The PDK used here is ASAP7 with modified .lib files: the timing, capacitance and power values were changed, while the .lef, .gds and wire RC files are unchanged. All results below are for the modified .lib, and differ from what the original PDK gives.

## config.mk

```make
export PLATFORM = asap7
export DESIGN_NAME = follower_obstacles_flat
export DESIGN_NICKNAME = d
export VERILOG_FILES = /design/src/rtl/follower_obstacles_if.sv /design/src/rtl/follower_obstacles.sv /design/src/flat_wrapper.sv
export SDC_FILE = /design/constraint.sdc
export NUM_CORES = 1
export LEC_CHECK = 0
export BC_NLDM_LIB_FILES = /design/modified/asap7sc7p5t_AO_RVT_FF_nldm_211120.lib /design/modified/asap7sc7p5t_INVBUF_RVT_FF_nldm_220122.lib /design/modified/asap7sc7p5t_OA_RVT_FF_nldm_211120.lib /design/modified/asap7sc7p5t_SIMPLE_RVT_FF_nldm_211120.lib /design/modified/asap7sc7p5t_SEQ_RVT_FF_nldm_220123.lib
export BUFFER_PORTS_ARGS = -buffer_cell BUFx4_ASAP7_75t_R
export CAP_MARGIN = 20
export CORE_ASPECT_RATIO = 1.75
export CORE_MARGIN = 1
export CORE_UTILIZATION = 48
export CORNER = BC
export DETAILED_ROUTE_END_ITERATION = 10
export PLACE_DENSITY = 0.67
export SETUP_SLACK_MARGIN = 50.0
export SYNTH_ARGS = -nofsm -noshare
export SYNTH_HDL_FRONTEND = slang
export SYNTH_SLANG_ARGS = --single-unit
```

## constraint.sdc

```tcl
# times in ps, capacitances in fF
create_clock -name clk -period 570 [get_ports clk]
set_input_delay 28.5 -clock clk [delete_from_list [all_inputs] [get_ports clk]]
set_output_delay 28.5 -clock clk [all_outputs]
set_load 2 [all_outputs]
```

## src/rtl/follower_obstacles_if.sv

```systemverilog
// Bus between the scroll/VGA side and the obstacle field: move pulse, pixel
// and player coordinates in; pixel flag and crash status out.
interface follower_obstacles_if;
    logic       move_followers;
    logic [9:0] hpos;
    logic [9:0] vpos;
    logic [9:0] player_x;
    logic [9:0] player_y;
    logic       obstacle_on;
    logic       collision;
    logic [1:0] hit_slot;

    modport master (
        output move_followers, hpos, vpos, player_x, player_y,
        input  obstacle_on, collision, hit_slot
    );

    modport slave (
        input  move_followers, hpos, vpos, player_x, player_y,
        output obstacle_on, collision, hit_slot
    );
endinterface

```

## src/rtl/follower_obstacles.sv

```systemverilog
// Falling obstacle field: scrolls NUM_SLOTS boxes down on each move pulse,
// respawns them at the top with LFSR x positions, draws them and detects crashes.
module follower_obstacles #(
    parameter int         NUM_SLOTS     = 4,
    parameter int         MOVE_AMT      = 2,
    parameter int         SCREEN_HEIGHT = 480,
    parameter int         SCREEN_WIDTH  = 640,
    parameter int         OBS_W         = 32,
    parameter int         OBS_H         = 16,
    parameter int         SPAWN_GAP     = 120,
    parameter int         PLAYER_W      = 16,
    parameter int         PLAYER_H      = 16,
    parameter logic [9:0] LFSR_SEED     = 10'h2A5
) (
    input  logic                 clk,
    input  logic                 reset,
    follower_obstacles_if.slave  bus
);
    localparam logic [10:0] MOVE_WIDE     = 11'(MOVE_AMT);
    localparam logic [10:0] HEIGHT_WIDE   = 11'(SCREEN_HEIGHT);
    localparam logic [10:0] X_MAX_WIDE    = 11'(SCREEN_WIDTH - OBS_W);
    localparam logic [10:0] OBS_W_WIDE    = 11'(OBS_W);
    localparam logic [10:0] OBS_H_WIDE    = 11'(OBS_H);
    localparam logic [10:0] PLAYER_W_WIDE = 11'(PLAYER_W);
    localparam logic [10:0] PLAYER_H_WIDE = 11'(PLAYER_H);

    typedef enum logic {RUN, CRASHED} state_t;

    state_t               state, state_next;
    logic                 advance, latch_hit;

    logic [9:0]           slot_x  [NUM_SLOTS];
    logic [9:0]           slot_y  [NUM_SLOTS];
    logic [9:0]           lfsr;

    logic [10:0]          y_sum   [NUM_SLOTS];
    logic [9:0]           x_moved [NUM_SLOTS];
    logic [9:0]           y_moved [NUM_SLOTS];
    logic [9:0]           lfsr_walk;

    logic [NUM_SLOTS-1:0] pix_hit;
    logic [NUM_SLOTS-1:0] player_hit;
    logic                 hit_any;
    logic [1:0]           hit_idx;

    logic                 obstacle_on_q;
    logic [1:0]           hit_slot_q;

    function automatic logic [9:0] lfsr_step(input logic [9:0] r);
        return {r[8:0], r[9] ^ r[6]};
    endfunction

    // Values past the right edge fold back by 512 so every box stays on screen.
    function automatic logic [9:0] spawn_x(input logic [9:0] v);
        return ({1'b0, v} <= X_MAX_WIDE) ? v : v - 10'd512;
    endfunction

    // NOTE: state registers use non-blocking assignments so every flop samples
    // the pre-edge values, independent of process ordering in simulation.
    always_ff @(posedge clk) begin
        if (reset) state <= RUN;
        else       state <= state_next;
    end

    // NOTE: every always_comb output gets a default first; a path that leaves
    // one unassigned would infer a latch.
    always_comb begin
        state_next = state;
        advance    = 1'b0;
        latch_hit  = 1'b0;
        case (state)
            RUN: begin
                advance   = bus.move_followers;
                latch_hit = hit_any;
                if (hit_any) state_next = CRASHED;
            end
            CRASHED: state_next = CRASHED;
            default: state_next = RUN;
        endcase
    end

    // Respawning slots consume LFSR steps in ascending slot order.
    always_comb begin
        lfsr_walk = lfsr;
        for (int i = 0; i < NUM_SLOTS; i++) begin
            y_sum[i] = {1'b0, slot_y[i]} + MOVE_WIDE;
            if (y_sum[i] >= HEIGHT_WIDE) begin
                y_moved[i] = 10'(y_sum[i] - HEIGHT_WIDE);
                lfsr_walk  = lfsr_step(lfsr_walk);
                x_moved[i] = spawn_x(lfsr_walk);
            end else begin
                y_moved[i] = y_sum[i][9:0];
                x_moved[i] = slot_x[i];
            end
        end
    end

    always_comb begin
        for (int i = 0; i < NUM_SLOTS; i++) begin
            pix_hit[i] = ({1'b0, bus.hpos} >= {1'b0, slot_x[i]}) &&
                         ({1'b0, bus.hpos} <  {1'b0, slot_x[i]} + OBS_W_WIDE) &&
                         ({1'b0, bus.vpos} >= {1'b0, slot_y[i]}) &&
                         ({1'b0, bus.vpos} <  {1'b0, slot_y[i]} + OBS_H_WIDE);
            player_hit[i] = ({1'b0, bus.player_x} < {1'b0, slot_x[i]} + OBS_W_WIDE) &&
                            ({1'b0, slot_x[i]} < {1'b0, bus.player_x} + PLAYER_W_WIDE) &&
                            ({1'b0, bus.player_y} < {1'b0, slot_y[i]} + OBS_H_WIDE) &&
                            ({1'b0, slot_y[i]} < {1'b0, bus.player_y} + PLAYER_H_WIDE);
        end
    end

    always_comb begin
        hit_any = |player_hit;
        hit_idx = 2'd0;
        for (int i = NUM_SLOTS - 1; i >= 0; i--) begin
            if (player_hit[i]) hit_idx = 2'(i);
        end
    end

    // NOTE: slot positions are a handful of flops, not a RAM, so they are
    // reset explicitly to give a deterministic starting field.
    always_ff @(posedge clk) begin
        if (reset) begin
            for (int i = 0; i < NUM_SLOTS; i++) begin
                slot_y[i] <= 10'(i * SPAWN_GAP);
                slot_x[i] <= 10'(i * 160 + 64);
            end
            lfsr          <= LFSR_SEED;
            obstacle_on_q <= 1'b0;
            hit_slot_q    <= 2'd0;
        end else begin
            obstacle_on_q <= |pix_hit;
            if (advance) begin
                for (int i = 0; i < NUM_SLOTS; i++) begin
                    slot_y[i] <= y_moved[i];
                    slot_x[i] <= x_moved[i];
                end
                lfsr <= lfsr_walk;
            end
            if (latch_hit) hit_slot_q <= hit_idx;
        end
    end

    assign bus.obstacle_on = obstacle_on_q;
    assign bus.collision   = (state == CRASHED);
    assign bus.hit_slot    = hit_slot_q;
endmodule

```

## src/flat_wrapper.sv

```systemverilog
// flat-port wrapper written by rule: the top's interface ports become plain ports
module follower_obstacles_flat 
#(
    parameter int         NUM_SLOTS     = 4,
    parameter int         MOVE_AMT      = 2,
    parameter int         SCREEN_HEIGHT = 480,
    parameter int         SCREEN_WIDTH  = 640,
    parameter int         OBS_W         = 32,
    parameter int         OBS_H         = 16,
    parameter int         SPAWN_GAP     = 120,
    parameter int         PLAYER_W      = 16,
    parameter int         PLAYER_H      = 16,
    parameter logic [9:0] LFSR_SEED     = 10'h2A5
)
  (clk, reset, bus_move_followers, bus_hpos, bus_vpos, bus_player_x, bus_player_y, bus_obstacle_on, bus_collision, bus_hit_slot);
  follower_obstacles_if bus_i ();
  input  logic clk;
  input  logic reset;
  input wire logic [$bits(bus_i.move_followers)-1:0] bus_move_followers;
  input wire logic [$bits(bus_i.hpos)-1:0] bus_hpos;
  input wire logic [$bits(bus_i.vpos)-1:0] bus_vpos;
  input wire logic [$bits(bus_i.player_x)-1:0] bus_player_x;
  input wire logic [$bits(bus_i.player_y)-1:0] bus_player_y;
  output wire logic [$bits(bus_i.obstacle_on)-1:0] bus_obstacle_on;
  output wire logic [$bits(bus_i.collision)-1:0] bus_collision;
  output wire logic [$bits(bus_i.hit_slot)-1:0] bus_hit_slot;
  assign bus_i.move_followers = bus_move_followers;
  assign bus_i.hpos = bus_hpos;
  assign bus_i.vpos = bus_vpos;
  assign bus_i.player_x = bus_player_x;
  assign bus_i.player_y = bus_player_y;
  assign bus_obstacle_on = bus_i.obstacle_on;
  assign bus_collision = bus_i.collision;
  assign bus_hit_slot = bus_i.hit_slot;
  follower_obstacles #(.NUM_SLOTS(NUM_SLOTS), .MOVE_AMT(MOVE_AMT), .SCREEN_HEIGHT(SCREEN_HEIGHT), .SCREEN_WIDTH(SCREEN_WIDTH), .OBS_W(OBS_W), .OBS_H(OBS_H), .SPAWN_GAP(SPAWN_GAP), .PLAYER_W(PLAYER_W), .PLAYER_H(PLAYER_H), .LFSR_SEED(LFSR_SEED)) u_core (.clk(clk), .reset(reset), .bus(bus_i));
endmodule
```

## asap7_excerpts/config.mk

```make
# From asap7/config.mk (excerpt)
# The design's config.mk overrides what is set with ?=.
export DONT_USE_CELLS          = *x1p*_ASAP7* *xp*_ASAP7*
export DONT_USE_CELLS          += SDF* ICG*
export IO_PLACER_H             ?= M4
export IO_PLACER_V             ?= M5
export MIN_ROUTING_LAYER       ?= M2
export MIN_CLK_ROUTING_LAYER   ?= M4
export MAX_ROUTING_LAYER       ?= M7
```

## asap7_excerpts/tech.lef

```lef
# From asap7/lef/asap7_tech_1x_201209.lef (excerpt)
LAYER M1
  TYPE ROUTING ;
  DIRECTION VERTICAL ;
  PITCH 0.036 ;
  WIDTH 0.018 ;
END M1
LAYER M2
  TYPE ROUTING ;
  DIRECTION HORIZONTAL ;
  WIDTH 0.018 ;
  PITCH 0.045 0.036 ;
END M2
LAYER M3
  TYPE ROUTING ;
  DIRECTION VERTICAL ;
  PITCH 0.036 ;
  WIDTH 0.018 ;
END M3
LAYER M4
  TYPE ROUTING ;
  DIRECTION HORIZONTAL ;
  PITCH 0.048 ;
  WIDTH 0.024 ;
END M4
LAYER M5
  TYPE ROUTING ;
  DIRECTION VERTICAL ;
  PITCH 0.048 ;
  WIDTH 0.024 ;
END M5
LAYER M6
  TYPE ROUTING ;
  DIRECTION HORIZONTAL ;
  PITCH 0.064 ;
  WIDTH 0.032 ;
END M6
LAYER M7
  TYPE ROUTING ;
  DIRECTION VERTICAL ;
  PITCH 0.064 ;
  WIDTH 0.032 ;
  TYPE ROUTING ;
  DIRECTION VERTICAL ;
END M7
# From asap7/lef/asap7sc7p5t_28_R_1x_220121a.lef (excerpt)
SITE asap7sc7p5t
  CLASS CORE ;
  SIZE 0.054 BY 0.270 ;
END asap7sc7p5t
```

## asap7_excerpts/setRC.tcl

```tcl
# From asap7/setRC.tcl (excerpt)
# kohm/um and fF/um, for estimates until the routed wires are extracted.
set_layer_rc -layer M2 -resistance 4.62311E-02 -capacitance 1.84542E-01
set_layer_rc -layer M3 -resistance 3.63251E-02 -capacitance 1.53955E-01
set_layer_rc -layer M4 -resistance 2.03083E-02 -capacitance 1.89434E-01
set_layer_rc -layer M5 -resistance 1.93005E-02 -capacitance 1.71593E-01
set_layer_rc -layer M6 -resistance 1.18619E-02 -capacitance 1.76146E-01
set_layer_rc -layer M7 -resistance 1.25311E-02 -capacitance 1.47030E-01
set_wire_rc -signal -resistance 3.23151E-02 -capacitance 1.73323E-01
set_wire_rc -clock -resistance 5.13971E-02 -capacitance 1.44549E-01
```

## asap7_excerpts/modified/cells.lib

```liberty
/* modified .lib (not the original values) */
/* Excerpt of the modified library that the flow read. It holds, for a selection of cell families,
   the type with the most total area after synthesis of the first run. It also covers part of the
   worst setup path after synthesis of the first run. Delay tables are given for some arcs of that
   path, cut to the rows and columns near its slews and loads. The other tables are samples, cut to
   their first index points. All files have the units and conditions of the first. Other cells,
   attributes and tables are omitted. */
/* /design/modified/asap7sc7p5t_AO_RVT_FF_nldm_211120.lib (modified) */
library (asap7sc7p5t_AO_RVT_FF_nldm_211120) {
  delay_model : table_lookup;
  capacitive_load_unit (1,ff);
  leakage_power_unit : "1pW";
  time_unit : "1ps";
  voltage_unit : "1V";
  input_threshold_pct_fall : 50;
  input_threshold_pct_rise : 50;
  nom_voltage : 0.77;
  output_threshold_pct_fall : 50;
  output_threshold_pct_rise : 50;
  slew_lower_threshold_pct_fall : 10;
  slew_lower_threshold_pct_rise : 10;
  slew_upper_threshold_pct_fall : 90;
  slew_upper_threshold_pct_rise : 90;
  lu_table_template (delay_template_7x7_x1) {
    variable_1 : input_net_transition;
    variable_2 : total_output_net_capacitance;
  }
  power_lut_template (power_template_7x7_x1) {
    variable_1 : input_transition_time;
    variable_2 : total_output_net_capacitance;
  }
  cell (AO21x1_ASAP7_75t_R) {
    area : 0.08748;
    leakage_power () {
      value : 148.447;
    }
    pin (Y) {
      direction : output;
      function : "(A1 * A2) + (B)";
      timing () {
        related_pin : "A1";
        timing_sense : positive_unate;
        timing_type : combinational;
        cell_rise (delay_template_7x7_x1) {
          index_1 ("5, 10, 20");
          index_2 ("0.72, 1.44, 2.88");
          values ( \
            "11.5672, 13.7011, 17.5232", \
            "12.3908, 14.5282, 18.3452", \
            "13.7545, 15.9309, 19.7886" \
          );
        }
      }
      internal_power () {
        related_pin : "B";
        when : "(!A1 * !A2)";
        rise_power (power_template_7x7_x1) {
          index_1 ("5, 10");
          index_2 ("0.72, 1.44, 2.88");
          values ( \
            "0.161932, 0.16955, 0.176156", \
            "0.154157, 0.160425, 0.167263" \
          );
        }
      }
    }
    pin (A1) {
      direction : input;
      capacitance : 0.545607;
      rise_capacitance : 0.545607;
      fall_capacitance : 0.538205;
    }
    pin (A2) {
      direction : input;
      capacitance : 0.558072;
      rise_capacitance : 0.558072;
      fall_capacitance : 0.557921;
    }
    pin (B) {
      direction : input;
      capacitance : 0.558327;
      rise_capacitance : 0.5516;
      fall_capacitance : 0.558327;
    }
  }
}
/* /design/modified/asap7sc7p5t_INVBUF_RVT_FF_nldm_220122.lib (modified) */
library (asap7sc7p5t_INVBUF_RVT_FF_nldm_211120) {
  lu_table_template (delay_template_7x7_x1) {
    variable_1 : input_net_transition;
    variable_2 : total_output_net_capacitance;
  }
  power_lut_template (power_template_7x7_x1) {
    variable_1 : input_transition_time;
    variable_2 : total_output_net_capacitance;
  }
  cell (BUFx2_ASAP7_75t_R) {
    area : 0.0729;
    leakage_power () {
      value : 100.025;
    }
    pin (Y) {
      direction : output;
      function : "A";
      internal_power () {
        related_pin : "A";
        rise_power (power_template_7x7_x1) {
          index_1 ("5, 10");
          index_2 ("1.44, 2.88");
          values ( \
            "0.182499, 0.190827", \
            "0.177036, 0.184288" \
          );
        }
      }
    }
    pin (A) {
      direction : input;
      capacitance : 0.623205;
      rise_capacitance : 0.623205;
      fall_capacitance : 0.622842;
    }
  }
  cell (BUFx6f_ASAP7_75t_R) {
    area : 0.1458;
    pin (Y) {
      direction : output;
      function : "A";
      timing () {
        related_pin : "A";
        timing_sense : positive_unate;
        timing_type : combinational;
        cell_fall (delay_template_7x7_x1) {
          index_1 ("10, 20");
          index_2 ("2.88, 5.76, 11.52, 23.04");
          values ( \
            "17.5083, 19.6292, 23.246, 29.6022", \
            "21.5372, 23.691, 27.2415, 33.5942" \
          );
        }
      }
    }
    pin (A) {
      direction : input;
      capacitance : 1.43981;
      rise_capacitance : 1.43981;
      fall_capacitance : 1.43599;
    }
  }
  cell (INVx1_ASAP7_75t_R) {
    area : 0.04374;
    leakage_power () {
      value : 62.2969;
    }
    pin (Y) {
      direction : output;
      function : "!A";
      timing () {
        related_pin : "A";
        timing_sense : negative_unate;
        timing_type : combinational;
        cell_rise (delay_template_7x7_x1) {
          index_1 ("5, 10, 20");
          index_2 ("0.72, 1.44, 2.88");
          values ( \
            "7.72209, 10.6583, 16.4079", \
            "9.9196, 13.1586, 18.8823", \
            "13.0295, 17.3319, 24.1115" \
          );
        }
      }
    }
    pin (A) {
      direction : input;
      capacitance : 0.519624;
      rise_capacitance : 0.519595;
      fall_capacitance : 0.519624;
    }
  }
}
/* /design/modified/asap7sc7p5t_OA_RVT_FF_nldm_211120.lib (modified) */
library (asap7sc7p5t_OA_RVT_FF_nldm_211120) {
  lu_table_template (delay_template_7x7_x1) {
    variable_1 : input_net_transition;
    variable_2 : total_output_net_capacitance;
  }
  cell (OA211x2_ASAP7_75t_R) {
    area : 0.11664;
    leakage_power () {
      value : 170.299;
    }
    pin (Y) {
      direction : output;
      function : "(A1 * B * C) + (A2 * B * C)";
    }
    pin (A1) {
      direction : input;
      capacitance : 0.508696;
      rise_capacitance : 0.504441;
      fall_capacitance : 0.508696;
    }
    pin (A2) {
      direction : input;
      capacitance : 0.536194;
      rise_capacitance : 0.535863;
      fall_capacitance : 0.536194;
    }
    pin (B) {
      direction : input;
      capacitance : 0.410796;
      rise_capacitance : 0.410796;
      fall_capacitance : 0.404474;
    }
    pin (C) {
      direction : input;
      capacitance : 0.420425;
      rise_capacitance : 0.420425;
      fall_capacitance : 0.412793;
    }
  }
  cell (OA21x2_ASAP7_75t_R) {
    area : 0.10206;
    pin (Y) {
      direction : output;
      function : "(A1 * B) + (A2 * B)";
      timing () {
        related_pin : "A2";
        timing_sense : positive_unate;
        timing_type : combinational;
        cell_fall (delay_template_7x7_x1) {
          index_1 ("10, 20");
          index_2 ("1.44, 2.88");
          values ( \
            "26.1517, 29.6323", \
            "30.4416, 33.939" \
          );
        }
      }
    }
    pin (A1) {
      direction : input;
      capacitance : 0.581256;
      rise_capacitance : 0.573513;
      fall_capacitance : 0.581256;
    }
    pin (A2) {
      direction : input;
      capacitance : 0.609581;
      rise_capacitance : 0.609581;
      fall_capacitance : 0.609516;
    }
    pin (B) {
      direction : input;
      capacitance : 0.598142;
      rise_capacitance : 0.598142;
      fall_capacitance : 0.591497;
    }
  }
}
/* /design/modified/asap7sc7p5t_SIMPLE_RVT_FF_nldm_211120.lib (modified) */
library (asap7sc7p5t_SIMPLE_RVT_FF_nldm_250407) {
  lu_table_template (delay_template_7x7) {
    variable_1 : input_net_transition;
    variable_2 : total_output_net_capacitance;
  }
  cell (AND2x2_ASAP7_75t_R) {
    area : 0.08748;
    cell_leakage_power : 88.6478;
    leakage_power () {
      value : 88.6478;
    }
    pin (Y) {
      direction : output;
      function : "(A * B)";
    }
    pin (A) {
      direction : input;
      capacitance : 0.571182;
      rise_capacitance : 0.571182;
      fall_capacitance : 0.559778;
    }
    pin (B) {
      direction : input;
      capacitance : 0.582781;
      rise_capacitance : 0.5819;
      fall_capacitance : 0.582781;
    }
  }
  cell (AND3x1_ASAP7_75t_R) {
    area : 0.08748;
    pin (Y) {
      direction : output;
      function : "(A * B * C)";
      timing () {
        related_pin : "A";
        timing_sense : positive_unate;
        timing_type : combinational;
        cell_rise (delay_template_7x7) {
          index_1 ("10, 20");
          index_2 ("0.72, 1.44, 2.88");
          values ( \
            "27.0078, 31.0506, 37.9816", \
            "30.9607, 35.0247, 41.9776" \
          );
        }
      }
    }
    pin (A) {
      direction : input;
      capacitance : 0.659855;
      rise_capacitance : 0.658946;
      fall_capacitance : 0.659855;
    }
    pin (B) {
      direction : input;
      capacitance : 0.618571;
      rise_capacitance : 0.618571;
      fall_capacitance : 0.607289;
    }
    pin (C) {
      direction : input;
      capacitance : 0.651871;
      rise_capacitance : 0.651871;
      fall_capacitance : 0.639813;
    }
  }
  cell (MAJx2_ASAP7_75t_R) {
    area : 0.13122;
    cell_leakage_power : 235.642;
    leakage_power () {
      value : 235.642;
    }
    pin (Y) {
      direction : output;
      function : "(A * B) + (A * C) + (B * C)";
      timing () {
        related_pin : "A";
        timing_sense : positive_unate;
        timing_type : combinational;
        cell_rise (delay_template_7x7) {
          index_1 ("5, 10");
          index_2 ("1.44, 2.88, 5.76");
          values ( \
            "24.9512, 28.8115, 35.4154", \
            "27.1198, 30.9741, 37.5619" \
          );
        }
      }
    }
    pin (A) {
      direction : input;
      capacitance : 0.646887;
      rise_capacitance : 0.646887;
      fall_capacitance : 0.646587;
    }
    pin (B) {
      direction : input;
      capacitance : 1.22569;
      rise_capacitance : 1.21486;
      fall_capacitance : 1.22569;
    }
    pin (C) {
      direction : input;
      capacitance : 1.05552;
      rise_capacitance : 1.05302;
      fall_capacitance : 1.05552;
    }
  }
  cell (NAND2x1_ASAP7_75t_R) {
    area : 0.08748;
    cell_leakage_power : 97.1203;
    leakage_power () {
      value : 97.1203;
    }
    pin (Y) {
      direction : output;
      function : "(!A) + (!B)";
      timing () {
        related_pin : "A";
        timing_sense : negative_unate;
        timing_type : combinational;
        cell_rise (delay_template_7x7) {
          index_1 ("5, 10, 20");
          index_2 ("0.72, 1.44");
          values ( \
            "10.7794, 13.5625", \
            "13.0576, 15.8574", \
            "17.0891, 20.4204" \
          );
        }
      }
    }
    pin (A) {
      direction : input;
      capacitance : 1.24083;
      rise_capacitance : 1.24083;
      fall_capacitance : 1.20211;
    }
    pin (B) {
      direction : input;
      capacitance : 1.24263;
      rise_capacitance : 1.24078;
      fall_capacitance : 1.24263;
    }
  }
  cell (NOR2x1_ASAP7_75t_R) {
    area : 0.08748;
    cell_leakage_power : 81.6538;
    leakage_power () {
      value : 81.6538;
    }
    pin (Y) {
      direction : output;
      function : "(!A * !B)";
    }
    pin (A) {
      direction : input;
      capacitance : 1.22017;
      rise_capacitance : 1.17908;
      fall_capacitance : 1.22017;
    }
    pin (B) {
      direction : input;
      capacitance : 1.23669;
      rise_capacitance : 1.23669;
      fall_capacitance : 1.2345;
    }
  }
  cell (NOR2x2_ASAP7_75t_R) {
    area : 0.1458;
    pin (Y) {
      direction : output;
      function : "(!A * !B)";
      timing () {
        related_pin : "B";
        timing_sense : negative_unate;
        timing_type : combinational;
        cell_rise (delay_template_7x7) {
          index_1 ("10, 20");
          index_2 ("2.88, 5.76");
          values ( \
            "11.5912, 16.219", \
            "14.5661, 20.0134" \
          );
        }
      }
    }
    pin (A) {
      direction : input;
      capacitance : 2.36131;
      rise_capacitance : 2.28343;
      fall_capacitance : 2.36131;
    }
    pin (B) {
      direction : input;
      capacitance : 2.49377;
      rise_capacitance : 2.49377;
      fall_capacitance : 2.48904;
    }
  }
  cell (OR3x1_ASAP7_75t_R) {
    area : 0.08748;
    cell_leakage_power : 115.763;
    leakage_power () {
      value : 115.763;
    }
    pin (Y) {
      direction : output;
      function : "(A) + (B) + (C)";
    }
    pin (A) {
      direction : input;
      capacitance : 0.496808;
      rise_capacitance : 0.496808;
      fall_capacitance : 0.495875;
    }
    pin (B) {
      direction : input;
      capacitance : 0.466022;
      rise_capacitance : 0.45711;
      fall_capacitance : 0.466022;
    }
    pin (C) {
      direction : input;
      capacitance : 0.491164;
      rise_capacitance : 0.481204;
      fall_capacitance : 0.491164;
    }
  }
  cell (OR5x1_ASAP7_75t_R) {
    area : 0.11664;
    pin (Y) {
      direction : output;
      function : "(A) + (B) + (C) + (D) + (E)";
      timing () {
        related_pin : "D";
        timing_sense : positive_unate;
        timing_type : combinational;
        cell_fall (delay_template_7x7) {
          index_1 ("5, 10, 20");
          index_2 ("0.72, 1.44, 2.88");
          values ( \
            "29.7748, 32.8226, 37.7733", \
            "30.6708, 33.7204, 38.6584", \
            "32.258, 35.3075, 40.2427" \
          );
        }
      }
    }
    pin (A) {
      direction : input;
      capacitance : 0.431178;
      rise_capacitance : 0.431178;
      fall_capacitance : 0.429731;
    }
    pin (B) {
      direction : input;
      capacitance : 0.397083;
      rise_capacitance : 0.388424;
      fall_capacitance : 0.397083;
    }
    pin (C) {
      direction : input;
      capacitance : 0.39556;
      rise_capacitance : 0.386481;
      fall_capacitance : 0.39556;
    }
    pin (D) {
      direction : input;
      capacitance : 0.395869;
      rise_capacitance : 0.386084;
      fall_capacitance : 0.395869;
    }
    pin (E) {
      direction : input;
      capacitance : 0.426853;
      rise_capacitance : 0.416445;
      fall_capacitance : 0.426853;
    }
  }
  cell (XNOR2x2_ASAP7_75t_R) {
    area : 0.16038;
    cell_leakage_power : 191.413;
    leakage_power () {
      value : 191.413;
    }
    pin (Y) {
      direction : output;
      function : "(A * B) + (!A * !B)";
    }
    pin (A) {
      direction : input;
      capacitance : 0.930726;
      rise_capacitance : 0.925214;
      fall_capacitance : 0.930726;
    }
    pin (B) {
      direction : input;
      capacitance : 0.872332;
      rise_capacitance : 0.872332;
      fall_capacitance : 0.789667;
    }
  }
  cell (XOR2x2_ASAP7_75t_R) {
    area : 0.16038;
    pin (Y) {
      direction : output;
      function : "(A * !B) + (!A * B)";
      timing () {
        related_pin : "A";
        timing_sense : non_unate;
        timing_type : combinational;
        cell_rise (delay_template_7x7) {
          index_1 ("10, 20, 40");
          index_2 ("1.44, 2.88");
          values ( \
            "31.9511, 35.3188", \
            "35.27, 38.6405", \
            "40.1774, 43.5213" \
          );
        }
      }
    }
    pin (A) {
      direction : input;
      capacitance : 0.85641;
      rise_capacitance : 0.790098;
      fall_capacitance : 0.85641;
    }
    pin (B) {
      direction : input;
      capacitance : 0.930296;
      rise_capacitance : 0.930296;
      fall_capacitance : 0.924672;
    }
  }
}
/* /design/modified/asap7sc7p5t_SEQ_RVT_FF_nldm_220123.lib (modified) */
library (asap7sc7p5t_SEQ_RVT_FF_nldm_220123) {
  lu_table_template (delay_template_7x7) {
    variable_1 : input_net_transition;
    variable_2 : total_output_net_capacitance;
  }
  power_lut_template (passive_power_template_7x1) {
    variable_1 : input_transition_time;
  }
  cell (DFFHQNx1_ASAP7_75t_R) {
    area : 0.2916;
    leakage_power () {
      value : 253.173;
    }
    pin (QN) {
      direction : output;
      function : "IQN";
      timing () {
        related_pin : "CLK";
        timing_sense : non_unate;
        timing_type : rising_edge;
        cell_fall (delay_template_7x7) {
          index_1 ("5, 10");
          index_2 ("2.88, 5.76");
          values ( \
            "55.6978, 67.5702", \
            "57.7473, 69.6184" \
          );
        }
      }
    }
    pin (CLK) {
      direction : input;
      capacitance : 0.438488;
      rise_capacitance : 0.434657;
      fall_capacitance : 0.438488;
      internal_power () {
        when : "(!D * !QN)";
        fall_power (passive_power_template_7x1) {
          index_1 ("5, 10, 20");
          values ( \
            "0.627747, 0.62268, 0.61817" \
          );
        }
      }
    }
    pin (D) {
      direction : input;
      capacitance : 0.521934;
      rise_capacitance : 0.521934;
      fall_capacitance : 0.520175;
    }
    ff (IQN,IQNN) {
      clocked_on : "CLK";
      next_state : "!D";
    }
  }
}
```

# results with the modified .lib
# The excerpt's cells in the synthesized netlist of the first run
# synth_cell_usage
lib_cell	count	total_area_um2
DFFHQNx1	90	26.244
AO21x1	107	9.360
BUFx2	114	8.311
OA211x2	70	8.165
OR3x1	91	7.961
OA21x2	71	7.246
MAJx2	52	6.823
XNOR2x2	41	6.576
AND2x2	72	6.299
AND3x1	57	4.986
NAND2x1	49	4.287
XOR2x2	23	3.689
INVx1	71	3.106
NOR2x1	32	2.799
BUFx6f	7	1.021
OR5x1	7	0.816
NOR2x2	1	0.146
other types (32)	405	53.844
all cells	1360	161.678

# Slew, load and delay along the worst setup path after synthesis of the first run
# OpenSTA, ideal clock, no wires.
# synth_launch
path_kind	reg2reg
launch_clock_arrival_ps	0.0
# synth_path_arcs
lib_cell	arc	edges	input_slew_ps	fanout	load_fF	cell_delay_ps
DFFHQNx1	CLK -> QN	rise -> fall	0.0	7	4.78	61.5
OR3x1	A -> Y	fall -> fall	45.1	1	0.75	26.4
BUFx3	A -> Y	fall -> fall	9.2	8	5.83	23.5
OA21x2	A2 -> Y	fall -> fall	16.9	2	0.86	27.7
OR5x1	D -> Y	fall -> fall	9.8	1	1.44	33.7
BUFx6f	A -> Y	fall -> fall	15.2	10	7.34	22.7
AND2x2	A -> Y	fall -> fall	12.9	7	3.96	33.0
OA211x2	A1 -> Y	fall -> fall	20.7	1	2.49	39.6
NOR2x2	B -> Y	fall -> rise	19.9	5	3.57	15.8
XOR2x2	A -> Y	rise -> rise	20.6	3	2.22	37.2
AND3x1	A -> Y	rise -> rise	14.5	1	0.50	27.6
OA211x2	A1 -> Y	rise -> rise	12.4	1	0.52	28.1
# synth_capture
arrival_time_ps	376.8
t_required_ps	549.6
path_slack_ps	172.8

# results with the modified .lib
==> flow_metrics.tcl, run 1 <==
set metrics [dict create \
    global_route.overflow_total 0 \
    finalWorstSetupSlack_ps 90.2 \
    largest_net_degree_at_the_start_of_global_routing 39 \
    postPlaceCellArea_sq_um 162 \
    synthFlopType "DFFHQNx1_ASAP7_75t_R" \
    remaining_drc_errors 0 \
    setup-tns-final_ps 0 \
    synth-seq-cells 90 \
    skew_ps 5.99 \
    final.min_clock_period_ps 480 \
    width_of_the_die_um 15.9 \
    leakage_power_summed_over_all_cells_nw 171 \
    slew_headroom 0.358 \
    hold_crit_class "input pin to register" \
    finish.net_count 1336 \
    synthDistinctLibCells 49 \
    grt_util_all_layers 0.117 \
    detail_route.wirelength_um 4150 \
    final_layout_size_suffix_gt1_frac 0.418 \
    cts_hold_buffers 0 \
    clock_tree_from_tritoncts "built" \
    cts_htree_levels 3 \
    cts_sinks 90 \
    outcome "finished, final reports clean" \
    finalMaxSlewViolations 0 \
    clock.fmax_ghz 2.08 \
    critPathRequiredTime_ps 620 \
    clkLatencyLatePin_ps 62 \
    num_antenna_cells 0 \
    vias_in_the_first_global_route 11669 \
    num_io_pins 47 \
    worstSetupPathType "register to register" \
    powerDensity_nw_per_um2 3500 \
    setup_viol_count_final 0 \
    synth_warnings 1 \
    post_synth.cell_area_avg_sq_um 0.119 \
    setup.worst_path.start_class "register" \
    drt_iter0_drc 388 \
    rsz_0062_raised_after_global_routing "no" \
    synthDominantCellAreaShare 0.162 \
    clock_tree.root_cell "BUFx8_ASAP7_75t_R" \
    first_pass_iters 4 \
    die_h_um 26.3 \
    worstPathArrival_ps 530 \
    worst_ir_drop_vdd_v 0.00164 \
    critPathBufInv 1 \
    place.port_buffers 45 \
    die_area_sq_um 417 \
    cell_chain_of_the_critical_path "INVx1, AND5x1, OR3x1, XNOR2x2, AOI221x1, AND3x1, OA21x2, AND3x1, OA211x2" \
    max_cap_violations 0 \
    crit_path_max_incr_delay_ps 94 \
    finalPower_mw 0.580 \
    crit_top_cell "AND3x1_ASAP7_75t_R" \
    hold_viol 0 \
    dp_slack_ps 95.1 \
    worst_path_max_delay_cell "DFFHQNx1_ASAP7_75t_R" \
    post_cts.repair.setup_buffers 0 \
    wl_per_cell_um 2.81 \
    path_delay_family "simple AND/OR/NAND/NOR gates" \
    synthTopCellsByArea "DFFHQNx1_ASAP7_75t_R (16%), AO21x1_ASAP7_75t_R (5.8%), BUFx2_ASAP7_75t_R (5.1%)" \
    routed_via_density 8.95 \
    synthArstFlopShare 0 \
    gate_count_after_technology_mapping 1360 \
    cp_max_fo 16 \
    placement_rows 89 \
    grt_pass1_wl_um 6250 \
    tightest_slew_ps 205 \
    routed-via-count 13205 \
    final_area_sq_um 166 \
    number_of_buffers_added_by_the_clock_tree_synthesis_step 9 \
    finalCritPeriodShare 0.842 \
    clkTransAtPathRegs_ps 20 \
    timing.critical_path.to_type "register" \
    mappedNetlistNets 1403 \
    area_growth_from_synthesis_to_layout_pct 2.44 \
    seq_area_frac_synth 0.162 \
    cts_resized 0 \
    initial_core_util 0.487 \
    placeableCoreArea_sq_um 332 \
    synthesis.area_sq_um 162 \
    synth_top_cell_by_area "DFFHQNx1_ASAP7_75t_R" \
    place.gp.congestion 0.631 \
    dpl.hpwl_um 3190 \
    drt.antenna.violating_nets 0 \
    cts_buffer_depth 2 \
]
-- power by group --
part / switching (mW) / total (mW) / internal, mW
clock network: 0.102 / 0.187 / 0.0849
logic: 0.0858 / 0.175 / 0.0894
registers: 0.00957 / 0.218 / 0.209
-- cell type report --
cell class,instances,area (sq um)
clock buffers,10,1.90
repair buffers,56,5.67
multi-input cells,1064,122
flip-flops and latches,90,26.2
clock inverters,6,1.90
fillers,1793,167
inverters,72,3.16
well taps,178,5.19
-- registers in the layout, summed over array words and instances (netlist names) --
register                count
u_core.slot_x              40
u_core.bus.collision        1
u_core.bus.obstacle_on      1
u_core.bus.hit_slot         2
u_core.lfsr                10
u_core.slot_y              36
-- kinds of logic (layout without fill, tap and decap cells) --
| logic type | Yosys count | count (layout) | synth area share |
|---|---|---|---|
| compound gates | 519 | 519 | 0.400 |
| xor+xnor | 66 | 66 | 0.0657 |
| fa+ha+maj | 52 | 52 | 0.0422 |
| buf+inv | 206 | 144 | 0.0858 |
| flops | 90 | 90 | 0.162 |
| simple gates | 427 | 427 | 0.244 |
-- path summary, 6_finish.rpt --
check	from	end	slack, ps	cells past startpoint
setup / recovery	u_core.slot_y[0][6]	u_core.slot_x[0][39]	90	9
hold reg to reg	u_core.slot_x[0][0]	u_core.slot_x[0][0]	57	1
hold / removal	reset	u_core.slot_y[1][9]	7	2
setup reg to reg	u_core.slot_y[0][6]	u_core.slot_x[0][39]	90	9
-- through the flow --
step                      std cells  utilization  hold WS [ps]
after global routing           1476        0.499          6.36
final                          1476        0.499          7.44
after floorplan                1360            -          51.8
after CTS                      1476        0.499          3.78
after global placement         1460        0.487          54.9
after detailed placement       1460        0.487          55.6
-- per-layer routing --
metal | track usage | vias up | routed length [um]
M4 | 0.0162 | 73 | 269
M3 | 0.283 | 715 | 2430
M1 | - | 4982 | -
M6 | 0 | 2 | 1
M7 | 0 | - | 4
M2 | 0.227 | 7429 | 1310
M5 | 0.0322 | 4 | 125
-- synth_stat cells, drive strengths merged (3+ instances only) --
master	count
AND2	73
OAI22	16
AO222	9
AO211	9
OR5	7
XOR2	23
NOR3	4
OR3	92
OA21	71
AOI21	15
OA211	70
AOI211	13
AO32	16
OA221	3
MAJ	52
INV	72
OA22	45
AO221	43
OA31	7
BUF	134
OR4	29
OR2	53
AOI221	8
AO22	28
AND5	4
DFFHQN	90
OA222	5
NAND2	50
AND4	17
AND3	57
OAI21	44
NAND3	8
NOR2	33
AO21	107
AOI22	6
XNOR2	43
-- layout by cell type (no fill, tap or decap), types with 3 or more instances in the layout --
cell and instances:
OAI22x1_ASAP7_75t_R 16, AOI221x1_ASAP7_75t_R 8, OA21x2_ASAP7_75t_R 71, AO221x1_ASAP7_75t_R 43, OA31x2_ASAP7_75t_R 7, OR4x1_ASAP7_75t_R 29, OA22x2_ASAP7_75t_R 45, NOR2x1_ASAP7_75t_R 32
AO222x2_ASAP7_75t_R 9, CKINVDCx6p67_ASAP7_75t_R 3, DFFHQNx1_ASAP7_75t_R 90, OR5x1_ASAP7_75t_R 7, AOI22x1_ASAP7_75t_R 6, XNOR2x2_ASAP7_75t_R 41, NAND2x1_ASAP7_75t_R 49, NAND3x1_ASAP7_75t_R 8
OA221x2_ASAP7_75t_R 3, AO211x2_ASAP7_75t_R 9, MAJx2_ASAP7_75t_R 52, INVx1_ASAP7_75t_R 71, OA211x2_ASAP7_75t_R 70, OR2x2_ASAP7_75t_R 53, AO21x1_ASAP7_75t_R 107, BUFx3_ASAP7_75t_R 9
OAI21x1_ASAP7_75t_R 44, AOI211x1_ASAP7_75t_R 13, AND3x1_ASAP7_75t_R 57, AND4x1_ASAP7_75t_R 16, AND5x1_ASAP7_75t_R 4, AO32x1_ASAP7_75t_R 16, BUFx8_ASAP7_75t_R 9, OR3x1_ASAP7_75t_R 91
BUFx4_ASAP7_75t_R 45, AND2x2_ASAP7_75t_R 72, NOR3x1_ASAP7_75t_R 4, AO22x1_ASAP7_75t_R 28, AOI21x1_ASAP7_75t_R 15, OA222x2_ASAP7_75t_R 5, XOR2x2_ASAP7_75t_R 23
Note: power is estimated with default switching activity, not from simulation.
==> inputs of run 2 (changes only) <==
--- a/config.mk
+++ b/config.mk
@@ -13,7 +13,7 @@
 export CORE_UTILIZATION = 48
 export CORNER = BC
 export DETAILED_ROUTE_END_ITERATION = 10
-export PLACE_DENSITY = 0.67
+export PLACE_DENSITY = 0.69
 export SETUP_SLACK_MARGIN = 50.0
 export SYNTH_ARGS = -nofsm -noshare
 export SYNTH_HDL_FRONTEND = slang
==> constraint.sdc (replaced) <==
# times in ps, capacitances in fF
create_clock -name clk -period 440 [get_ports clk]
set_input_delay 22 -clock clk [delete_from_list [all_inputs] [get_ports clk]]
set_output_delay 22 -clock clk [all_outputs]
set_load 2 [all_outputs]
# results with the modified .lib
==> flow_metrics.tcl, run 2 (synthesis gave the netlist of run 1 again) <==
set metrics [dict create \
    worst_path_max_delay_cell "DFFHQNx2_ASAP7_75t_R" \
    hold_viol 0 \
    hold_start "reset" \
    first_pass_iters 4 \
    cts_hold_buffers 0 \
    reg_top3 "u_core.slot_x (40), u_core.slot_y (36), u_core.lfsr (10)" \
    drt.antenna.violating_nets 0 \
    cts_buffer_depth 2 \
    number_of_buffers_added_by_the_clock_tree_synthesis_step 9 \
    multiInputGateArea_sq_um 122 \
    vias_in_the_first_global_route 12104 \
    regToRegEndpoint "u_core.slot_x[0][39]" \
    mostFrequentLayoutCells "AO21x1_ASAP7_75t_R (107), OR3x1_ASAP7_75t_R (90), DFFHQNx1_ASAP7_75t_R (81)" \
    layout.cells.non_filler 1540 \
    crit_top_cell "OA211x2_ASAP7_75t_R" \
    outcome "finished, final reports clean" \
    numPlacedInstances 1504 \
    fin_util 0.518 \
    hold_path_end "u_core.slot_y[1][9]" \
    worst-path-stages 10 \
    reg2reg_slack_ps 47 \
    global_route.overflow_total 0 \
    tightest_slew_ps 137 \
    remaining_drc_errors 0 \
    dpl.hpwl_um 3300 \
    worstPathArrival_ps 441 \
    die_area_sq_um 417 \
    finalCritPeriodShare 0.893 \
    width_of_the_die_um 15.9 \
    fillers 1790 \
    placeableCoreArea_sq_um 332 \
    clock_tree.root_cell "BUFx8_ASAP7_75t_R" \
    leakage_power_summed_over_all_cells_nw 182 \
    finalPower_mw 0.788 \
    rsz_0062_raised_after_global_routing "yes" \
    largest_net_degree_at_the_start_of_global_routing 40 \
    clock.fmax_ghz 2.54 \
    finalWorstSetupSlack_ps 46.9 \
    setup_viol_count_final 0 \
    placement_rows 89 \
    detail_route.wirelength_um 4340 \
    place.port_buffers 45 \
    powerDensity_nw_per_um2 4580 \
    critPathBufInv 1 \
    max_cap_violations 0 \
    cell_chain_of_the_critical_path "BUFx3, OR3x4, OA21x2, OA211x2, OR4x1, OA211x2, NOR2x2, XOR2x2, AND3x1, OA211x2" \
    grt_util_all_layers 0.124 \
    skew_ps 4.80 \
    worstSetupPathType "register to register" \
    critPathRequiredTime_ps 488 \
    slew_headroom 0.572 \
    r2r-start "u_core.slot_y[0][3]" \
    layout_commonest_cell "AO21x1_ASAP7_75t_R" \
    timing.critical_path.to_type "register" \
    cp_max_fo 8 \
    grt_pass1_wl_um 6520 \
    final.min_clock_period_ps 393 \
    place.gp.congestion 0.654 \
    area_growth_from_synthesis_to_layout_pct 6.33 \
    path_delay_family "compound AO/OA/AOI/OAI gates" \
    final_layout_size_suffix_gt1_frac 0.454 \
    clock_tree_from_tritoncts "built" \
    ff_latch_area_sq_um 26.4 \
    dp_slack_ps 24.6 \
    setup-tns-final_ps 0 \
    cts_sinks 90 \
    clkLatencyLatePin_ps 61 \
    rr_worst_depth 10 \
    worst_ir_drop_vdd_v 0.00178 \
    num_antenna_cells 0 \
    die_h_um 26.3 \
    finalMaxSlewViolations 0 \
    cts_htree_levels 3 \
    wl_per_cell_um 2.82 \
    drt_iter0_drc 412 \
    num_io_pins 47 \
    clkTransAtPathRegs_ps 19 \
    routed_via_density 8.92 \
    crit_path_max_incr_delay_ps 62 \
    hold_depth 3 \
    routed-via-count 13738 \
    initial_core_util 0.487 \
    largest_register_ff_count 40 \
    hold_crit_class "input pin to register" \
    setup.worst_path.start_class "register" \
    top_register_by_number_of_flip_flops "u_core.slot_x" \
    finish.net_count 1400 \
]
-- run 2: cell count changes in the layout (fill, tap and decap cells not counted), moves of 2 or more --
| cell | previous run | this run |
|---|---|---|
| BUFx6f_ASAP7_75t_R | 2 | 4 |
| DFFHQNx2_ASAP7_75t_R | 0 | 9 |
| BUFx16f_ASAP7_75t_R | 1 | 3 |
| DFFHQNx1_ASAP7_75t_R | 90 | 81 |
| BUFx3_ASAP7_75t_R | 9 | 67 |
| OA21x2_ASAP7_75t_R | 71 | 73 |
| CKINVDCx6p67_ASAP7_75t_R | 3 | 0 |
-- run 2: worst max path at each step --
stage | from | slack (ps) | endpoint
2_1_floorplan | u_core.slot_y[2][1] | 50 | u_core.slot_x[0][39]
3_3_place_gp | u_core.slot_y[0][3] | 27 | u_core.slot_x[0][39]
3_5_place_dp | u_core.slot_y[0][3] | 25 | u_core.slot_x[0][39]
4_1_cts | u_core.slot_y[0][3] | 50 | u_core.slot_x[0][39]
5_1_grt | u_core.slot_y[0][4] | 42 | u_core.slot_x[0][39]
6_report | u_core.slot_y[0][3] | 47 | u_core.slot_x[0][39]
-- run 2: cell type report --
type | count | area share
Inverter | 72 | 0.0185
Tap cell | 178 | 0.0302
Clock buffer | 12 | 0.0148
Clock inverter | 4 | 0.00797
Sequential cell | 90 | 0.153
Timing Repair Buffer | 117 | 0.0649
Multi-Input combinational cell | 1067 | 0.710
-- run 2: metrics by stage --
step,hold WS (ps),area [sq um]
floorplan,48.7,162
global placement,54.5,166
detailed placement,55.3,166
CTS,19.5,172
global route,19.6,172
finish,19.9,172
-- run 2: per-layer routing --
metal | GRT usage | vias to the layer above | wire length, um
M4 | 0.0192 | 95 | 298
M1 | - | 5112 | -
M2 | 0.227 | 7735 | 1310
M6 | 0 | 2 | 0
M5 | 0.0437 | 2 | 184
M7 | 0.00317 | - | 13
M3 | 0.296 | 792 | 2530
-- run 2: where the power goes --
group	internal, mW	leakage, nW	switching, mW
clock	0.138	3.91	0.132
combinational	0.120	154	0.119
sequential	0.270	23.8	0.00811
total	0.529	181	0.259
-- run 2: what timing repair did --
item / in CTS / in global routing
cloned: 3 / 0
pin swaps: 11 / 3
endpoints found under the setup margin: 4 / 6
resized for setup: 11 / 3
setup buffers: 14 / 3
-- run 2: worst register-to-register path, delay by kind of cell (launching register included) --
kind	cells	stage delay, ps
AND/OR/NAND/NOR	4	104
XOR/XNOR	1	35
AO/OA/AOI/OAI	4	157
buffers and inverters	1	24
flip-flops	1	62
==> inputs of run 3 (changes only) <==
--- a/config.mk
+++ b/config.mk
@@ -14,6 +14,7 @@
 export CORNER = BC
 export DETAILED_ROUTE_END_ITERATION = 10
 export PLACE_DENSITY = 0.69
+export REMOVE_ABC_BUFFERS = 1
 export SETUP_SLACK_MARGIN = 50.0
 export SYNTH_ARGS = -nofsm -noshare
 export SYNTH_HDL_FRONTEND = slang
# results with the modified .lib
==> flow_metrics.tcl, run 3 (synthesis gave the netlist of run 1 again) <==
set metrics [dict create \
    outcome "finished, final reports clean" \
    mostFrequentLayoutCells "AO21x1_ASAP7_75t_R (106), OR3x1_ASAP7_75t_R (90), DFFHQNx1_ASAP7_75t_R (85)" \
    finalWorstSetupSlack_ps 55.5 \
    critPathRequiredTime_ps 490 \
    cts_htree_levels 3 \
    leakage_power_summed_over_all_cells_nw 183 \
    first_pass_iters 4 \
    timing.critical_path.to_type "register" \
    vias_in_the_first_global_route 12039 \
    grt_util_all_layers 0.119 \
    worstSetupPathType "register to register" \
    layout.cells.non_filler 1552 \
    worst_path_max_delay_cell "DFFHQNx2_ASAP7_75t_R" \
    place.gp.congestion 0.628 \
    wl_per_cell_um 2.72 \
    hold_crit_class "input pin to register" \
    p_sw_frac 0.331 \
    place.port_buffers 45 \
    wl_m2_um 1340 \
    final.min_clock_period_ps 384 \
    finalMaxSlewViolations 0 \
    cell_chain_of_the_critical_path "OR5x1, OA21x2, BUFx3, OA21x2, NOR2x1, AO221x1, AND3x1, OA21x2, AND3x1, OA211x2" \
    top_register_by_number_of_flip_flops "u_core.slot_x" \
    hold_viol 0 \
    remaining_drc_errors 0 \
    dr_wl_m4_um 263 \
    max_cap_violations 0 \
    clock.fmax_ghz 2.60 \
    largest_net_degree_at_the_start_of_global_routing 38 \
    area_growth_from_synthesis_to_layout_pct 6.78 \
    width_of_the_die_um 15.9 \
    dpl.hpwl_um 3260 \
    clkTransAtPathRegs_ps 18 \
    global_route.overflow_total 0 \
    crit_top_cell "OA21x2_ASAP7_75t_R" \
    path_delay_family "compound AO/OA/AOI/OAI gates" \
    final_layout_size_suffix_gt1_frac 0.461 \
    rsz_0062_raised_after_global_routing "yes" \
    initial_core_util 0.487 \
    worst_ir_drop_vdd_v 0.00183 \
    routed-via-count 13647 \
    fillers 1808 \
    power.sequential.fraction 0.376 \
    worstPathArrival_ps 435 \
    numPlacedInstances 1503 \
    drt.antenna.violating_nets 0 \
    routed_via_density 8.79 \
    setup.worst_path.start_class "register" \
    clock_tree.root_cell "BUFx8_ASAP7_75t_R" \
    skew_ps 3.77 \
    clkLatencyLatePin_ps 58 \
    setup_viol_count_final 0 \
    die_area_sq_um 417 \
    clock_tree_from_tritoncts "built" \
    finish.net_count 1412 \
    crit_path_max_incr_delay_ps 74 \
    reg_top3 "u_core.slot_x (40), u_core.slot_y (36), u_core.lfsr (10)" \
    tightest_slew_ps 163 \
    number_of_buffers_added_by_the_clock_tree_synthesis_step 9 \
    timing.hold.ws_ps 22.5 \
    slew_headroom 0.490 \
    powerDensity_nw_per_um2 4290 \
    drt_iter0_drc 442 \
    cell_internal_pwr_mw 0.495 \
    power_frac_comb 0.321 \
    fin_util 0.520 \
    num_antenna_cells 0 \
    route.m3.wl_um 2440 \
    num_io_pins 47 \
    largest_register_ff_count 40 \
    cts_sinks 90 \
    cp_max_fo 10 \
    route.top_layer_used "M7" \
    detail_route.wirelength_um 4220 \
    finalCritPeriodShare 0.874 \
    p_switching_mw 0.245 \
    die_h_um 26.3 \
    placeableCoreArea_sq_um 332 \
    dp_slack_ps 26.9 \
    grt_pass1_wl_um 6330 \
    placement_rows 89 \
    setup-tns-final_ps 0 \
    cts_buffer_depth 2 \
    p_clk_frac 0.302 \
    layout_commonest_cell "AO21x1_ASAP7_75t_R" \
    critPathBufInv 1 \
]
## run 3: cell count changes in the layout (fill, tap and decap cells not counted), sizes merged
cell | previous run | this run
BUF | 129 | 142
INV | 72 | 74
OA21 | 73 | 71
XNOR2 | 44 | 43
## run 3: worst register-to-register path, delay by kind of cell, from the launching register on
kind / cells / stage delay (ps)
AO/OA/AOI/OAI: 5 / 153
AND/OR/NAND/NOR: 4 / 128
flip-flops: 1 / 74
buffers and inverters: 1 / 22
## run 3: repair_timing
action | in CTS | in global routing
hold buffers | 0 | 0
hold endpoints to repair | 0 | 0
setup buffers | 14 | 19
gates resized for setup | 11 | 16
pin swaps | 4 | 20
endpoints found under the setup margin | 3 | 2
## run 3: path summary, 6_finish.rpt
check                      startpoint                   end  slack, ps  cells after the start
setup / recovery  u_core.slot_y[0][7]  u_core.slot_x[0][39]         56                     10
hold / removal     bus_move_followers   u_core.slot_y[1][9]         23                      3
setup reg to reg  u_core.slot_y[0][7]  u_core.slot_x[0][39]         56                     10
hold reg to reg   u_core.slot_x[0][0]   u_core.slot_x[0][0]         57                      1
## run 3: cell type report
class                      count  area [sq um]  area share
clock buffer                  10          1.90      0.0110
sequential                    90          26.3       0.152
clock inverter                 6          1.49     0.00861
multi-input combinational   1064           122       0.706
inverter                      72          3.21      0.0186
tap                          178          5.19      0.0301
timing repair buffer         132          12.6      0.0732
## run 3: per-layer routing
metal,vias up,GRT usage
M5,2,0.0385
M7,-,0
M4,96,0.0146
M3,749,0.287
M6,2,0
M1,5132,-
M2,7666,0.224
## run 3: metrics by stage
stage	total power [mW]	instance area (sq um)
2_1_floorplan	0.455	151
3_3_place_gp	0.520	166
3_5_place_dp	0.522	166
4_1_cts	0.738	171
5_1_grt	0.758	173
6_report	0.740	173
## run 3: power groups by stage
stage	clock (mW)	combinational, mW	sequential, mW
after floorplan	0	0.163	0.292
after global placement	0	0.231	0.289
after detailed placement	0	0.233	0.289
after CTS	0.226	0.234	0.279
after global routing	0.234	0.245	0.279
final	0.224	0.238	0.279
